==> src/rtl/adder_flex_pipe_pkg.sv <==
// rtl/adder_flex_pipe_pkg.sv - shared constants, mode type and stage-partition helpers
package adder_flex_pkg;

  localparam int GROUP_W = 4;

  typedef enum logic {
    ADD = 1'b0,
    SUB = 1'b1
  } adder_mode_e;

  function automatic int groups(input int width);
    return (width + GROUP_W - 1) / GROUP_W;
  endfunction

  function automatic int groups_per_stage(input int width, input int stages);
    return (groups(width) + stages - 1) / stages;
  endfunction

  // Bit range of stage k: whole CLA groups, last stage clipped to the operand width
  function automatic int stage_lo(input int width, input int stages, input int k);
    return k * groups_per_stage(width, stages) * GROUP_W;
  endfunction

  function automatic int stage_hi(input int width, input int stages, input int k);
    int top;
    top = (k + 1) * groups_per_stage(width, stages) * GROUP_W;
    return ((top < width) ? top : width) - 1;
  endfunction

endpackage

==> src/rtl/adder_flex_pipe_if.sv <==
// rtl/adder_flex_pipe_if.sv - operand/result handshake bundle for adder_flex_pipe
interface adder_flex_pipe_if #(
  parameter int WIDTH = 15
);
  import adder_flex_pkg::*;

  logic             i_valid;
  logic             o_ready;
  logic [WIDTH-1:0] i_a;
  logic [WIDTH-1:0] i_b;
  logic             i_cin;
  logic             i_sub;
  logic             o_valid;
  logic             i_ready;
  logic [WIDTH-1:0] o_s;
  logic             o_cout;
  logic             o_ovf;

  modport slave (
    input  i_valid, i_a, i_b, i_cin, i_sub, i_ready,
    output o_ready, o_valid, o_s, o_cout, o_ovf
  );

  modport master (
    output i_valid, i_a, i_b, i_cin, i_sub, i_ready,
    input  o_ready, o_valid, o_s, o_cout, o_ovf
  );

endinterface

==> src/rtl/adder_flex_pipe_stage.sv <==
// rtl/adder_flex_pipe_stage.sv - combinational slice adder: ripple of 4-bit CLA groups
module adder_flex_stage
  import adder_flex_pkg::*;
#(
  parameter int SLICE_W = 8
) (
  input  logic [SLICE_W-1:0] a,
  input  logic [SLICE_W-1:0] b,
  input  logic               cin,
  output logic [SLICE_W-1:0] s,
  output logic               cout,
  output logic               cmsb
);

  logic [SLICE_W-1:0] p;
  logic [SLICE_W-1:0] g;
  logic [SLICE_W-1:0] c;
  logic               bc;
  logic               gg;
  logic               gp;
  logic               gcar;

  assign p = a ^ b;
  assign g = a & b;

  // Bit carries ripple inside a group; group carry-out uses group G/P lookahead
  always_comb begin
    c    = '0;
    gcar = cin;
    bc   = cin;
    gg   = 1'b0;
    gp   = 1'b1;
    for (int i = 0; i < SLICE_W; i++) begin
      c[i] = bc;
      bc   = g[i] | (p[i] & bc);
      gg   = g[i] | (p[i] & gg);
      gp   = gp & p[i];
      if ((i % GROUP_W == GROUP_W - 1) || (i == SLICE_W - 1)) begin
        gcar = gg | (gp & gcar);
        bc   = gcar;
        gg   = 1'b0;
        gp   = 1'b1;
      end
    end
  end

  assign s    = p ^ c;
  assign cout = gcar;
  assign cmsb = c[SLICE_W-1];

endmodule

==> src/rtl/adder_flex_pipe.sv <==
// rtl/adder_flex_pipe.sv - pipelined add/subtract unit with valid/ready backpressure
module adder_flex_pipe
  import adder_flex_pkg::*;
#(
  parameter int WIDTH  = 15,
  parameter int STAGES = 2
) (
  input logic          i_clk,
  input logic          i_rst_n,
  adder_flex_pipe_if.slave bus
);

  localparam int Q    = groups(WIDTH);
  localparam int G    = groups_per_stage(WIDTH, STAGES);
  localparam int LAST = STAGES - 1;

  if (WIDTH < 1) begin : g_chk_width
    $error("adder_flex_pipe: WIDTH must be at least 1");
  end
  if (STAGES < 1 || (STAGES - 1) * G >= Q) begin : g_chk_stages
    $error("adder_flex_pipe: STAGES leaves a stage without CLA groups");
  end

  adder_mode_e      mode;
  logic [WIDTH-1:0] b_eff;
  logic             cin_eff;

  assign mode    = adder_mode_e'(bus.i_sub);
  assign b_eff   = (mode == SUB) ? ~bus.i_b : bus.i_b;
  assign cin_eff = bus.i_cin ^ (mode == SUB);

  logic [STAGES-1:0] valid_q;
  logic [STAGES-1:0] load;
  logic              valid_d [STAGES];
  logic [WIDTH-1:0]  s_q     [STAGES];
  logic [WIDTH-1:0]  s_d     [STAGES];
  logic [WIDTH-1:0]  a_q     [STAGES];
  logic [WIDTH-1:0]  a_d     [STAGES];
  logic [WIDTH-1:0]  b_q     [STAGES];
  logic [WIDTH-1:0]  b_d     [STAGES];
  logic              c_q     [STAGES];
  logic              c_d     [STAGES];
  logic              cmsb_w  [STAGES];
  logic              cmsb_q;

  // A stage takes new content when empty or when its own content moves on
  always_comb begin
    load       = '0;
    load[LAST] = !valid_q[LAST] || bus.i_ready;
    for (int k = LAST - 1; k >= 0; k--) begin
      load[k] = !valid_q[k] || load[k+1];
    end
  end

  for (genvar k = 0; k < STAGES; k++) begin : g_stage
    localparam int LO = stage_lo(WIDTH, STAGES, k);
    localparam int HI = stage_hi(WIDTH, STAGES, k);
    localparam int SW = HI - LO + 1;

    logic [WIDTH-1:0] a_src;
    logic [WIDTH-1:0] b_src;
    logic [WIDTH-1:0] s_src;
    logic             c_src;
    logic             v_src;
    logic [SW-1:0]    sum;
    logic             cout;
    logic             cmsb;
    logic [WIDTH-1:0] s_merge;

    if (k == 0) begin : g_head
      assign a_src = bus.i_a;
      assign b_src = b_eff;
      assign s_src = '0;
      assign c_src = cin_eff;
      assign v_src = bus.i_valid;
    end else begin : g_body
      assign a_src = a_q[k-1];
      assign b_src = b_q[k-1];
      assign s_src = s_q[k-1];
      assign c_src = c_q[k-1];
      assign v_src = valid_q[k-1];
    end

    adder_flex_stage #(
      .SLICE_W(SW)
    ) u_stage (
      .a    (a_src[HI:LO]),
      .b    (b_src[HI:LO]),
      .cin  (c_src),
      .s    (sum),
      .cout (cout),
      .cmsb (cmsb)
    );

    always_comb begin
      s_merge        = s_src;
      s_merge[HI:LO] = sum;
    end

    assign s_d[k]     = s_merge;
    assign a_d[k]     = a_src;
    assign b_d[k]     = b_src;
    assign c_d[k]     = cout;
    assign valid_d[k] = v_src;
    assign cmsb_w[k]  = cmsb;
  end

  always_ff @(posedge i_clk or negedge i_rst_n) begin
    if (!i_rst_n) begin
      valid_q <= '0;
      cmsb_q  <= 1'b0;
      for (int k = 0; k < STAGES; k++) begin
        s_q[k] <= '0;
        a_q[k] <= '0;
        b_q[k] <= '0;
        c_q[k] <= 1'b0;
      end
    end else begin
      for (int k = 0; k < STAGES; k++) begin
        if (load[k]) begin
          valid_q[k] <= valid_d[k];
          s_q[k]     <= s_d[k];
          a_q[k]     <= a_d[k];
          b_q[k]     <= b_d[k];
          c_q[k]     <= c_d[k];
        end
      end
      if (load[LAST]) begin
        cmsb_q <= cmsb_w[LAST];
      end
    end
  end

  assign bus.o_ready = load[0];
  assign bus.o_valid = valid_q[LAST];
  assign bus.o_s     = s_q[LAST];
  assign bus.o_cout  = c_q[LAST];
  assign bus.o_ovf   = cmsb_q ^ c_q[LAST];

endmodule
==> src/flat_wrapper.sv <==
// flat-port wrapper written by rule: the top's interface ports become plain ports
module adder_flex_pipe_flat import adder_flex_pkg::*;
#(
  parameter int WIDTH  = 15,
  parameter int STAGES = 2
)
  (i_clk, i_rst_n, bus_i_valid, bus_i_a, bus_i_b, bus_i_cin, bus_i_sub, bus_i_ready, bus_o_ready, bus_o_valid, bus_o_s, bus_o_cout, bus_o_ovf);
  adder_flex_pipe_if #(.WIDTH(WIDTH)) bus_i ();
  input logic i_clk;
  input logic i_rst_n;
  input wire logic [$bits(bus_i.i_valid)-1:0] bus_i_valid;
  input wire logic [$bits(bus_i.i_a)-1:0] bus_i_a;
  input wire logic [$bits(bus_i.i_b)-1:0] bus_i_b;
  input wire logic [$bits(bus_i.i_cin)-1:0] bus_i_cin;
  input wire logic [$bits(bus_i.i_sub)-1:0] bus_i_sub;
  input wire logic [$bits(bus_i.i_ready)-1:0] bus_i_ready;
  output wire logic [$bits(bus_i.o_ready)-1:0] bus_o_ready;
  output wire logic [$bits(bus_i.o_valid)-1:0] bus_o_valid;
  output wire logic [$bits(bus_i.o_s)-1:0] bus_o_s;
  output wire logic [$bits(bus_i.o_cout)-1:0] bus_o_cout;
  output wire logic [$bits(bus_i.o_ovf)-1:0] bus_o_ovf;
  assign bus_i.i_valid = bus_i_valid;
  assign bus_i.i_a = bus_i_a;
  assign bus_i.i_b = bus_i_b;
  assign bus_i.i_cin = bus_i_cin;
  assign bus_i.i_sub = bus_i_sub;
  assign bus_i.i_ready = bus_i_ready;
  assign bus_o_ready = bus_i.o_ready;
  assign bus_o_valid = bus_i.o_valid;
  assign bus_o_s = bus_i.o_s;
  assign bus_o_cout = bus_i.o_cout;
  assign bus_o_ovf = bus_i.o_ovf;
  adder_flex_pipe #(.WIDTH(WIDTH), .STAGES(STAGES)) u_core (.i_clk(i_clk), .i_rst_n(i_rst_n), .bus(bus_i));
endmodule
==> config.mk <==
export PLATFORM = asap7
export DESIGN_NAME = adder_flex_pipe_flat
export DESIGN_NICKNAME = d
export VERILOG_FILES = /design/src/rtl/adder_flex_pipe_pkg.sv /design/src/rtl/adder_flex_pipe_if.sv /design/src/rtl/adder_flex_pipe_stage.sv /design/src/rtl/adder_flex_pipe.sv /design/src/flat_wrapper.sv
export SDC_FILE = /design/constraint.sdc
export NUM_CORES = 1
export LEC_CHECK = 0
export BUFFER_PORTS_ARGS = -buffer_cell BUFx3_ASAP7_75t_R
export CORE_MARGIN = 1
export CORE_UTILIZATION = 59
export CORNER = TC
export CTS_BUF_LIST = BUFx4_ASAP7_75t_R BUFx8_ASAP7_75t_R
export CTS_CLUSTER_SIZE = 14
export DETAILED_ROUTE_END_ITERATION = 16
export MAX_ROUTING_LAYER = M5
export PLACE_DENSITY = 0.86
export SLEW_MARGIN = 20
export SYNTH_ARGS = -nofsm -noshare
export SYNTH_HDL_FRONTEND = slang
export SYNTH_SLANG_ARGS = --single-unit
==> constraint.sdc <==
# times in ps, capacitances in fF
create_clock -name i_clk -period 1190 [get_ports i_clk]
set_input_delay 238 -clock i_clk [delete_from_list [all_inputs] [get_ports i_clk]]
set_output_delay 238 -clock i_clk [all_outputs]
set_load 1 [all_outputs]
* Yosys cells after proc, flatten, opt, wreduce, memory -nomap -nowiden
Index checks and enable logic that the tools add are counted.
Operators by class: mux-type cells 1, bitwise logic cells 72, reduce and logical (&&, ||, !) cells 4
Operators with widths (number):
- AND 1 bit | 37
- bitwise OR 1 bit | 26
- XOR 8 bit | 2
- two-way mux 15 bit | 1
- inverter 15 bit | 1
- XOR 7 bit | 2
- AND 8 bit | 1
- AND 7 bit | 1
- logical NOT 1 bit | 2
- logical OR 1 bit | 2
- XOR 1 bit | 2
Word-level totals: register bits after elaboration 58, bits of input ports 36, output and inout bits 19

* Logic depth before layout (Yosys ltp)
Gate-level depths: netlist (run 1).
depth after elaboration 17, depth in mapped cells 15, gate-level depth less buffers 15

* Hierarchy
From an unflattened synthesis (run 1), not the netlist that was laid out.
Second synthesis, totals: cells, all modules 287, area total of the unflattened synthesis 40.955 µm²
Modules (own cells, without submodules):
- adder_flex_pipe | times used 1, cells an instance 212, area each 32.499 µm², seq. area each 15.921 µm²
- adder_flex_stage at u_core.g_stage[0].u_stage | times used 1, cells an instance 40, area each 4.491 µm², seq. area each 0.000 µm²
- adder_flex_stage at u_core.g_stage[1].u_stage | times used 1, cells an instance 35, area each 3.966 µm², seq. area each 0.000 µm²

* Worst setup path after synthesis (run 1)
No wires, ideal clock.
path kind input to output, start input bus_i_ready, end output bus_o_ready, data arrival time 334.7 ps, required time 952.0 ps, path slack 617.3 ps, stages on the path 4, buffers on the path 1, cells stage by stage OR2x2 -> NOR2x2 -> INVx2 -> BUFx2
On the way: longest elaborated chain between the ends 2
Ends and longest elaborated chain:
- start, declared | line flat_wrapper.sv:16 | input wire logic [$bits(bus_i.i_ready)-1:0] bus_i_ready;
- logical OR 1 bit | line adder_flex_pipe.sv:49 | load[LAST] = !valid_q[LAST] || bus.i_ready;
- logical OR 1 bit | line adder_flex_pipe.sv:51 | load[k] = !valid_q[k] || load[k+1];
- end, declared | line flat_wrapper.sv:17 | output wire logic [$bits(bus_i.o_ready)-1:0] bus_o_ready;
Every way passes these cells.

* Worst setup path in the final report (run 1)
Same ends and word-level chain as after synthesis.

==> results of run 1 <==
[per-stage QoR]
step | utilization, % | instances | power [uW] | hold WS, ps | instance area (um^2)
2_1_floorplan | - | 293 | 100 | 58.2 | 38.5
5_1_grt | 75.5 | 402 | 142 | 60.6 | 44.7
3_5_place_dp | 74.3 | 394 | 117 | 60.4 | 44.0
6_report | 75.5 | 402 | 137 | 58.1 | 44.7
4_1_cts | 75.5 | 402 | 138 | 59.4 | 44.7
3_3_place_gp | 74.3 | 394 | 116 | 60.9 | 44.0
[power by group]
group,switching (uW),internal (uW)
combinational,25.8,32.1
sequential,5.68,51.2
clock,13.7,8.41
[worst max path at each step]
stage	from	endpoint	slack (ps)	cells past startpoint
6_report	bus_i_ready	bus_o_ready	427	5
5_1_grt	bus_i_ready	bus_o_ready	412	5
2_1_floorplan	bus_i_ready	bus_o_ready	617	4
3_3_place_gp	bus_i_ready	bus_o_ready	434	5
4_1_cts	bus_i_ready	bus_o_ready	429	5
3_5_place_dp	bus_i_ready	bus_o_ready	430	5
[flip-flops by register name, indices dropped and copies added, names as in the netlist]
name	flops
u_core.g_stage.b_src	7
u_core.bus.o_cout	1
u_core.g_stage.s_src	8
u_core.bus.o_s	15
u_core.g_stage.c_src	1
u_core.valid_q	2
u_core.g_stage.a_src	7
u_core.cmsb_q	1
[layer usage]
layer | vias to the layer above | GRT usage [%] | share of wire [%]
M2 | 1215 | 17.2 | 40
M1 | 899 | - | -
M7 | - | - | 0
M5 | 0 | 3.01 | 5.0
M3 | 144 | 13.1 | 45
M4 | 31 | 1.74 | 9.5
M6 | 0 | - | 0
[layout make-up]
class	count	area (um^2)
clock inverters	3	0.190
repair buffers	54	4.72
tie cells	42	1.84
clock buffers	5	0.510
well taps	56	1.63
multi-input cells	148	17.6
fillers	317	14.5
inverters	52	2.30
flip-flops and latches	42	15.9
[logic make-up (layout without fill, tap and decap cells)]
group                      after synthesis  in the layout  share of synthesized area, %
AOI/OAI and AO/OA                       57             57                          16.8
buffers and inverters                   61            114                          8.58
xor gates and xnor gates                23             23                          10.1
and+or+nand+nor                         52             52                          13.0
DFF                                     42             42                          43.4
adders and majority gates               16             16                          8.10
other                                    1             42                         0.119
[worst max-delay path, cell delays in order]
cell and delay [ps]:
BUFx3 14, OR2x2 71, NOR2x2 65, INVx2 83, BUFx3 39
[cell usage in the layout (no fill, tap or decap), drive strengths merged]
master,synthesis,final
BUF,9,59
INV,52,55
DFFASRHQN,42,42
TIEHI,1,42
AO21,21,21
XOR2,17,17
NAND2,17,17
OA21,17,17
NOR2,16,16
AND2,12,12
FA,12,12
XNOR2,6,6
AOI21,6,6
AO221,5,5
MAJ,4,4
OA211,3,3
OR2,3,3
OR3,1,1
NAND3,1,1
AO32,1,1
AOI221,1,1
OAI21,1,1
OR4,1,1
OA31,1,1
NOR3,1,1
OAI22,1,1
==> run summary, run 1 <==
#FFs+latches synth - 42
Leading cell type by number of instances after synthesis - INVx1
Clk buf depth - 2
Drt total wl - 538 um
Max cap viols - 0
Cells after synthesis - 252
Core Area - 59.2 um^2
Final Max Slew Viols - 0
Status - finished clean
DRC - 0
M4 WL - 51 um
CTS Buf Count - 5
Syn. warnings - 1
Slew HR - 54.7%
Row count - 28
Clock transition at path regs - 26 ps
Skew-Pair Late Insertion Delay - 57 ps
CP required - 952 ps
Wire length on M3 - 243 um
PwrDens - 3060 mW/mm^2
Number of global-route vias before repair - 2151
Max Fclk - 1.31 GHz
Hpwl dp - 445 um
Area Overhead vs Synth - 21.8%
Post-synth ARST share - 100%
Worst hold path type - flop to flop
Placement Setup Slack - 430 ps
Reg2reg setup slack - 745 ps
Die height - 9.89 um
Hold buffers post-CTS - 0
Peak supply drop - 0.000735 V
Die X - 9.89 um
DRT Pass-1 Iters - 2
Port bufs - 54
Top cells by count, synth - 50 x INVx1, 42 x DFFASRHQNx1, 21 x AO21x1
CP Class - input pin to output port
First-pass GRT wire length - 923 um
Clk_skew - 4.18 ps
Setup slack after layout - 427 ps
Period utilization - 64.1%
Setup crit end kind - output port
Starting Density - 62.0%
FF-to-FF End - u_core.bus.o_s[14]
CP startpoint kind - input pin
Top cells by area, synth - DFFASRHQNx1 43%, XOR2x2 7.4%, FAx1 6.7%
Hold Violations, Final - 0
Most used DFF post-synth - DFFASRHQNx1
Seq/Total Area, Yosys - 43.4%
Final Net Count - 393
Unique cell type count in the Yosys netlist - 29
Crit path time final - 763 ps
Die ar. - 97.7 um^2
RSZ-0062 raised after global routing - no
Worst slew pin tran - 145 ps
Total clock sinks - 42
Share of cells above drive strength 1 - 37.0%
Synth area leader - DFFASRHQNx1
R2R depth - 15
Setup Buffers After CTS - 0
GRT overflow - 0
Vias post-DR - 2289
Root Buffer - BUFx4
H-tree Lvls - 2
Leakage - 0.0273 uW
Post-CTS sizing - 0
Final setup viols - 0
Pin count of the biggest net entering global routing - 43
GP Congestion - 0.552
Ports - 55
Final ANT Viol Nets - 0
Overall Global Routing Usage - 9.25%
Wire length on M2 - 215 um
Antenna Diode Count - 0
Synth top area share - 43.4%
CTS tree - done
HP Start - u_core.valid_q[0]
Routed vias/inst - 5.69
Hold depth - 1
Syn Std Cell Area - 36.7 um^2
Hold EP - u_core.valid_q[1]
CP arrival - 525 ps
R2R Path Start - u_core.g_stage[1].a_src[8]
Setup TNS - 0 ps
Mean Syn Cell Area - 0.146 um^2
Crit path max fanout - 35
Starting DRC count in detailed routing - 39
Post-DR wirelength/cell - 1.34 um
Power figures use the tool's default switching activity.
==> inputs of run 2 (changes only) <==
--- a/config.mk
+++ b/config.mk
@@ -5,15 +5,16 @@
 export SDC_FILE = /design/constraint.sdc
 export NUM_CORES = 1
 export LEC_CHECK = 0
+export ABC_AREA = 1
 export BUFFER_PORTS_ARGS = -buffer_cell BUFx3_ASAP7_75t_R
 export CORE_MARGIN = 1
-export CORE_UTILIZATION = 59
+export CORE_UTILIZATION = 52
 export CORNER = TC
 export CTS_BUF_LIST = BUFx4_ASAP7_75t_R BUFx8_ASAP7_75t_R
 export CTS_CLUSTER_SIZE = 14
 export DETAILED_ROUTE_END_ITERATION = 16
 export MAX_ROUTING_LAYER = M5
-export PLACE_DENSITY = 0.86
+export PLACE_DENSITY = 0.81
 export SLEW_MARGIN = 20
 export SYNTH_ARGS = -nofsm -noshare
 export SYNTH_HDL_FRONTEND = slang
==> constraint.sdc (replaced) <==
# times in ps, capacitances in fF
create_clock -name i_clk -period 645 [get_ports i_clk]
set_input_delay 129 -clock i_clk [delete_from_list [all_inputs] [get_ports i_clk]]
set_output_delay 129 -clock i_clk [all_outputs]
set_load 1 [all_outputs]
==> run 2 against run 1 <==
Count of clock-buffer cells in the layout up 3. Critical path depth up 6. Non-clock buffer count up 2. First-iteration DRC count up 120%. Synthesized cell count up 2.4%. Final cell count up 2.5%. Worst hold slack better by 0.13 ps. Critical path type is now input pin to flop. Largest cell class unchanged. Largest power group unchanged.
==> run summary, run 2 <==
Wire length on M2 - 217 um (was 215 um)
Root Buffer - BUFx4 (unchanged)
Synth area leader - DFFASRHQNx1 (unchanged)
Vias post-DR - 2350 (was 2289)
Row count - 30 (was 28)
Status - finished clean (unchanged)
CP startpoint kind - input pin (unchanged)
DRC - 0 (unchanged)
Cells after synthesis - 258 (was 252)
Area Overhead vs Synth - 23.6% (was 21.8%)
Final ANT Viol Nets - 0 (unchanged)
Total clock sinks - 42 (unchanged)
PwrDens - 5820 mW/mm^2 (was 3060 mW/mm^2)
M4 WL - 39 um (was 51 um)
CP required - 683 ps (was 952 ps)
Crit. path cell count - 11 (was 5)
Setup Buffers After CTS - 0 (unchanged)
Commonest cells after routing, fill and taps aside - 56 x BUFx3, 50 x INVx1, 42 x DFFASRHQNx1, 42 x TIEHIx1, 41 x AO21x1 (was 54 x BUFx3, 50 x INVx1, 42 x DFFASRHQNx1, 42 x TIEHIx1, 21 x AO21x1)
Starting DRC count in detailed routing - 87 (was 39)
Top cells by count, synth - 50 x INVx1, 42 x DFFASRHQNx1, 41 x AO21x1, 26 x NOR2x1, 18 x XOR2x2 (was 50 x INVx1, 42 x DFFASRHQNx1, 21 x AO21x1)
Placed Area - 43.8 um^2 (was 44.0 um^2)
Buf/Inv on CP - 1 (was 3)
Crit path largest cell delay - 45 ps (was 83 ps)
Share of cells above drive strength 1 - 27.3% (was 37.0%)
Setup TNS - 0 ps (unchanged)
Max cap viols - 0 (unchanged)
Worst Setup SP - bus_i_sub (was bus_i_ready)
R2R depth - 15 (unchanged)
Seq/Total Area, Yosys - 43.9% (was 43.4%)
DRT Pass-1 Iters - 4 (was 2)
Crit path time final - 409 ps
Worst slew pin tran - 143 ps (was 145 ps)
Post-DR wirelength/cell - 1.38 um (was 1.34 um)
Setup crit end kind - flop (was output port)
Final Max Slew Viols - 0 (unchanged)
FILL cells - 359 (was 317)
Pin count of the biggest net entering global routing - 48 (was 43)
RSZ-0062 raised after global routing - no (unchanged)
Period utilization - 63.4%
CTS Buf Count - 5 (unchanged)
Post-CTS sizing - 0 (unchanged)
CTS tree - done (unchanged)
GP Congestion - 0.540 (was 0.552)
Final setup viols - 0 (unchanged)
Hold Violations, Final - 0 (unchanged)
First-pass GRT wire length - 997 um (was 923 um)
Die height - 10.4 um (was 9.89 um)
Hold WS - 58.2 ps (was 58.1 ps)
Core Area - 67.4 um^2 (was 59.2 um^2)
Die ar. - 107 um^2 (was 97.7 um^2)
Max Fclk - 2.44 GHz
Reg2reg setup slack - 238 ps (was 745 ps)
CP arrival - 447 ps (was 525 ps)
Syn Std Cell Area - 36.3 um^2 (was 36.7 um^2)
Crit path to - u_core.g_stage[1].s_src[7] (was bus_o_ready)
Worst path top cell family by delay - XOR/XNOR gates (was simple AND/OR/NAND/NOR gates)
Starting Density - 53.9% (was 62.0%)
Unique cell type count in the Yosys netlist - 24 (was 29)
H-tree Lvls - 2 (unchanged)
#FFs+latches synth - 42 (unchanged)
Antenna Diode Count - 0 (unchanged)
CP Class - input pin to flop (was input pin to output port)
Post-synth ARST share - 100% (unchanged)
Hold buffers post-CTS - 0 (unchanged)
Largest register FFs - 15 (unchanged)
Commonest non-fill, non-tap cell in the layout - BUFx3 (unchanged)
FF-to-FF End - u_core.bus.o_s[14] (unchanged)
Port bufs - 54 (unchanged)
Die X - 10.4 um (was 9.89 um)
Most used DFF post-synth - DFFASRHQNx1 (unchanged)
Clk buf depth - 2 (unchanged)
Drt total wl - 567 um (was 538 um)
Slew HR - 55.3% (was 54.7%)
Worst hold path type - flop to flop (unchanged)
Peak supply drop - 0.00121 V (was 0.000735 V)
FF/Latch Area - 15.9 um^2 (unchanged)
Wire length on M3 - 281 um (was 243 um)
Synth top area share - 43.9% (was 43.4%)
GRT overflow - 0 (unchanged)
Leading cell type by number of instances after synthesis - INVx1 (unchanged)
Leakage - 0.0273 uW (about the same)
Overall Global Routing Usage - 9.12% (was 9.25%)
Routed vias/inst - 5.70 (was 5.69)
Syn. warnings - 1 (unchanged)
Slowest stage cell, crit path - XOR2x2 (was INVx2)
Skew-Pair Late Insertion Delay - 56 ps (was 57 ps)
Design area - 44.9 um^2 (was 44.7 um^2)
Crit path max fanout - 20 (was 35)
R2R Path Start - u_core.g_stage[1].a_src[8] (unchanged)
Clock transition at path regs - 23 ps (was 26 ps)
CP Cell Sequence - BUFx3 > XOR2x2 > XOR2x2 > NAND2x1 > NOR2x1 > NOR2x1 > FAx1 > FAx1 > FAx1 > XOR2x2 > AO21x2 (was BUFx3 > OR2x2 > NOR2x2 > INVx2 > BUFx3)
Top cells by area, synth - DFFASRHQNx1 44%, AO21x1 9.9%, XOR2x2 8.0% (was DFFASRHQNx1 43%, XOR2x2 7.4%, FAx1 6.7%)
Hpwl dp - 436 um (was 445 um)
Final Net Count - 399 (was 393)
Multi-input gate area - 17.2 um^2 (was 17.6 um^2)
Clk_skew - 3.06 ps (was 4.18 ps)
Number of global-route vias before repair - 2302 (was 2151)
Ports - 55 (unchanged)
Mean Syn Cell Area - 0.141 um^2 (was 0.146 um^2)
## run 2: changes by cell type in the layout (fill, tap and decap cells not counted), moves of 4 or more
cell / delta
NOR2x1: +11
AO221x1: -5
AND2x2: -8
NAND2x1: -4
OAI21x1: +4
OA21x2: -15
AND3x1: +13
AO21x1: +20
## run 2: how the worst min path moves through the flow
stage | slack [ps] | end | cells after the start | startpoint
after floorplan | 57 | u_core.g_stage[1].s_src[0] | 1 | u_core.g_stage[1].s_src[0]
after global placement | 58 | u_core.g_stage[1].s_src[1] | 1 | u_core.g_stage[1].s_src[1]
after detailed placement | 59 | u_core.g_stage[1].s_src[0] | 1 | u_core.g_stage[1].s_src[0]
after CTS | 58 | u_core.g_stage[1].s_src[0] | 1 | u_core.g_stage[1].s_src[0]
after global routing | 59 | u_core.g_stage[1].s_src[0] | 1 | u_core.g_stage[1].s_src[0]
final | 58 | u_core.g_stage[1].s_src[0] | 1 | u_core.g_stage[1].s_src[0]
## run 2: cell families (layout without fill, tap and decap cells)
group,Yosys count,after routing,synth area share (%)
AOI/OAI and AO/OA,61,61,16.6
xor gates and xnor gates,22,22,9.72
adders and majority gates,13,13,7.11
buffers and inverters,62,115,8.67
DFF,42,42,43.9
other,1,42,0.120
and+or+nand+nor,57,57,13.9
## run 2: through the flow
stage	util, %	std cells	worst slack, ps	total power (uW)
2_1_floorplan	-	299	215	181
3_3_place_gp	65.1	404	181	209
3_5_place_dp	65.1	404	175	211
4_1_cts	66.6	412	234	263
5_1_grt	66.6	412	216	271
6_report	66.6	412	236	261
## run 2: per-layer routing
layer	GRT usage [%]	share of wire (%)	vias to the layer above
M3	13.8	50	136
M1	-	-	912
M7	-	0	-
M4	1.49	6.9	32
M2	16.0	38	1270
M6	-	0	0
M5	3.06	4.9	0
## run 2: final cells by class
type,instances,share of cell area (%)
multi-input cells,153,38.3
flip-flops and latches,42,35.5
tie cells,42,4.09
clock buffers,8,2.31
inverters,51,5.00
repair buffers,56,10.9
well taps,60,3.90
## run 2: power by group
| group | switching [uW] | total [uW] | internal [uW] |
|---|---|---|---|
| combinational | 50.1 | 105 | 54.9 |
| sequential | 10.0 | 103 | 92.8 |
| clock | 23.9 | 53.4 | 29.5 |
==> inputs of run 3 (changes only) <==
--- a/config.mk
+++ b/config.mk
@@ -8,13 +8,13 @@
 export ABC_AREA = 1
 export BUFFER_PORTS_ARGS = -buffer_cell BUFx3_ASAP7_75t_R
 export CORE_MARGIN = 1
-export CORE_UTILIZATION = 52
+export CORE_UTILIZATION = 58
 export CORNER = TC
 export CTS_BUF_LIST = BUFx4_ASAP7_75t_R BUFx8_ASAP7_75t_R
 export CTS_CLUSTER_SIZE = 14
 export DETAILED_ROUTE_END_ITERATION = 16
 export MAX_ROUTING_LAYER = M5
-export PLACE_DENSITY = 0.81
+export PLACE_DENSITY = 0.85
 export SLEW_MARGIN = 20
 export SYNTH_ARGS = -nofsm -noshare
 export SYNTH_HDL_FRONTEND = slang
==> constraint.sdc (replaced) <==
# times in ps, capacitances in fF
create_clock -name i_clk -period 410 [get_ports i_clk]
set_input_delay 82 -clock i_clk [delete_from_list [all_inputs] [get_ports i_clk]]
set_output_delay 82 -clock i_clk [all_outputs]
set_load 1 [all_outputs]
==> run 3 against run 2 <==
Highest routed layer unchanged. Worst hold slack got worse by 18 ps. First-iteration DRC count decreased by 54%. Via count rose by 1.7%. Sequential power increased by 57%. Critical path depth grew 4. Clock skew rose by 0.21 ps. Clock power increased by 25%. Final cell count rose by 0.24%. Sequential share of layout area about the same. Register-to-register slack worse by 220 ps. Wire length is 3.5% higher.
==> run summary, run 3 (same netlist as run 2, synthesis figures left out) <==
Status - finished clean (unchanged)
Crit path time final - 390 ps
M4 WL - 46 um (was 39 um)
Worst hold path type - input pin to asynchronous set/reset pin (was flop to flop)
Hold buffers post-CTS - 0 (unchanged)
Setup crit end kind - flop (unchanged)
Layer with the highest usage - M2 (unchanged)
Crit path max fanout - 2 (was 20)
Post-DR wirelength/cell - 1.42 um (was 1.38 um)
Slew HR - 58.5% (was 55.3%)
GRT overflow - 0 (unchanged)
M4 usage - 2.23% (was 1.49%)
Max cap viols - 0 (unchanged)
Clk_skew - 3.27 ps (was 3.06 ps)
Hold Violations, Final - 0 (unchanged)
Starting DRC count in detailed routing - 40 (was 87)
Worst slew pin tran - 133 ps (was 143 ps)
Antenna Diode Count - 0 (unchanged)
Peak supply drop - 0.00214 V (was 0.00121 V)
CTS Buf Count - 5 (unchanged)
Hpwl dp - 457 um (was 436 um)
Pin count of the biggest net entering global routing - 48 (unchanged)
CTS tree - done (unchanged)
Max Fclk - 2.56 GHz
H-tree Lvls - 2 (unchanged)
Grt M2 use - 17.2% (was 16.0%)
Commonest non-fill, non-tap cell in the layout - BUFx3 (unchanged)
Skew-Pair Late Insertion Delay - 55 ps (was 56 ps)
Routed vias/inst - 5.79 (was 5.70)
CP arrival - 442 ps (was 447 ps)
CP Class - flop to flop (was input pin to flop)
Reg2reg setup slack - 20 ps (was 238 ps)
Starting Density - 58.8% (was 53.9%)
Placement Setup Slack - 4.67 ps (was 175 ps)
CP required - 462 ps (was 683 ps)
GP Congestion - 0.556 (was 0.540)
Largest register FFs - 15 (unchanged)
Final Max Slew Viols - 0 (unchanged)
Share of cells above drive strength 1 - 28.2% (was 27.3%)
Number of global-route vias before repair - 2359 (was 2302)
Leakage - 0.0274 uW (was 0.0273 uW)
Clk buf depth - 2 (unchanged)
Final setup viols - 0 (unchanged)
Commonest cells after routing, fill and taps aside - 59 x BUFx3, 49 x INVx1, 42 x DFFASRHQNx1, 42 x TIEHIx1, 41 x AO21x1 (was 56 x BUFx3, 50 x INVx1, 42 x DFFASRHQNx1, 42 x TIEHIx1, 41 x AO21x1)
Total clock sinks - 42 (unchanged)
Die ar. - 98.2 um^2 (was 107 um^2)
Final ANT Viol Nets - 0 (unchanged)
Setup slack after layout - 19.6 ps (was 236 ps)
PwrDens - 8830 mW/mm^2 (was 5820 mW/mm^2)
CP startpoint kind - flop (was input pin)
Wire length on M2 - 211 um (was 217 um)
First-pass GRT wire length - 1.02 mm (was 997 um)
Wire length on M3 - 300 um (was 281 um)
Period utilization - 95.2%
Overall Global Routing Usage - 10.4% (was 9.12%)
DRC - 0 (unchanged)
Clock transition at path regs - 23 ps (about the same)
Core Area - 61.7 um^2 (was 67.4 um^2)
Vias post-DR - 2391 (was 2350)
Ports - 55 (unchanged)
GRT M3 Usage - 16.5% (was 13.8%)
Area Overhead vs Synth - 23.7% (was 23.6%)
Die height - 9.91 um (was 10.4 um)
Port bufs - 54 (unchanged)
Row count - 29 (was 30)
Die X - 9.91 um (was 10.4 um)
DRT Pass-1 Iters - 3 (was 4)
Root Buffer - BUFx4 (unchanged)
Drt total wl - 587 um (was 567 um)
Total power - 397 uW (was 261 uW)
Final Net Count - 403 (was 399)
Hold WS - 40.3 ps (was 58.2 ps)
==> run 3: cell count changes in the layout (fill, tap and decap cells not counted) <==
cell    before  now
INVx2        1    2
INVx1       50   49
BUFx4        5    7
BUFx8        3    0
BUFx6f       0    1
BUFx3       56   59
==> run 3: layout make-up <==
| cell class | instances | area [um^2] |
|---|---|---|
| flip-flops and latches | 42 | 15.9 |
| multi-input cells | 153 | 17.2 |
| repair buffers | 60 | 5.31 |
| inverters | 51 | 2.26 |
| fillers | 350 | 16.8 |
| tie cells | 42 | 1.84 |
| clock buffers | 7 | 0.714 |
| well taps | 58 | 1.69 |
==> run 3: path summary, 6_finish.rpt <==
| kind | startpoint | end | cells past startpoint |
|---|---|---|---|
| setup / recovery | u_core.g_stage[1].b_src[8] | u_core.bus.o_s[14] | 15 |
| hold / removal | i_rst_n | u_core.g_stage[1].a_src[13] | 1 |
| setup reg to reg | u_core.g_stage[1].b_src[8] | u_core.bus.o_s[14] | 15 |
| hold reg to reg | u_core.g_stage[1].s_src[5] | u_core.g_stage[1].s_src[5] | 1 |
| max in group asynchronous | i_rst_n | u_core.bus.o_s[4] | 1 |
| min in group i_clk | bus_i_valid | u_core.valid_q[0] | 2 |
==> run 3: power breakdown <==
| part | leakage (uW) | switching [uW] | internal (uW) |
|---|---|---|---|
| clock network | 0.000836 | 36.3 | 30.7 |
| registers | 0.00740 | 16.1 | 146 |
| logic | 0.0192 | 79.7 | 87.9 |
==> run 3: per-layer routing <==
metal,vias to the layer above,part of all wire (%)
M7,-,0
M6,0,0
M5,0,4.9
M4,33,7.8
M3,136,51
M2,1303,36
M1,919,-
==> run 3: metrics by stage <==
step | utilization [%] | TNS [ps] | cells | instance area [um^2]
final | 72.8 | 0 | 413 | 44.9
after global routing | 72.8 | -0.0912 | 413 | 44.9
after CTS | 72.6 | 0 | 412 | 44.8
after detailed placement | 71.4 | 0 | 405 | 44.1
after global placement | 71.4 | 0 | 405 | 44.1
after floorplan | - | 0 | 299 | 38.1
==> run 3: what timing repair did <==
action                                  4_1_cts  5_1_grt
endpoints found under the setup margin        0        2
setup buffers                                 0        1
resized for setup                             0        1
==> run 3: critical path, cell delays in order (launching register included) <==
cell         delay, ps
DFFASRHQNx1         58
INVx1               17
FAx1                24
INVx1               18
FAx1                24
INVx1               17
FAx1                22
INVx1               17
FAx1                24
INVx1               21
FAx1                26
INVx1               18
FAx1                29
AO21x1              32
OAI22x1             15
AO21x1              23
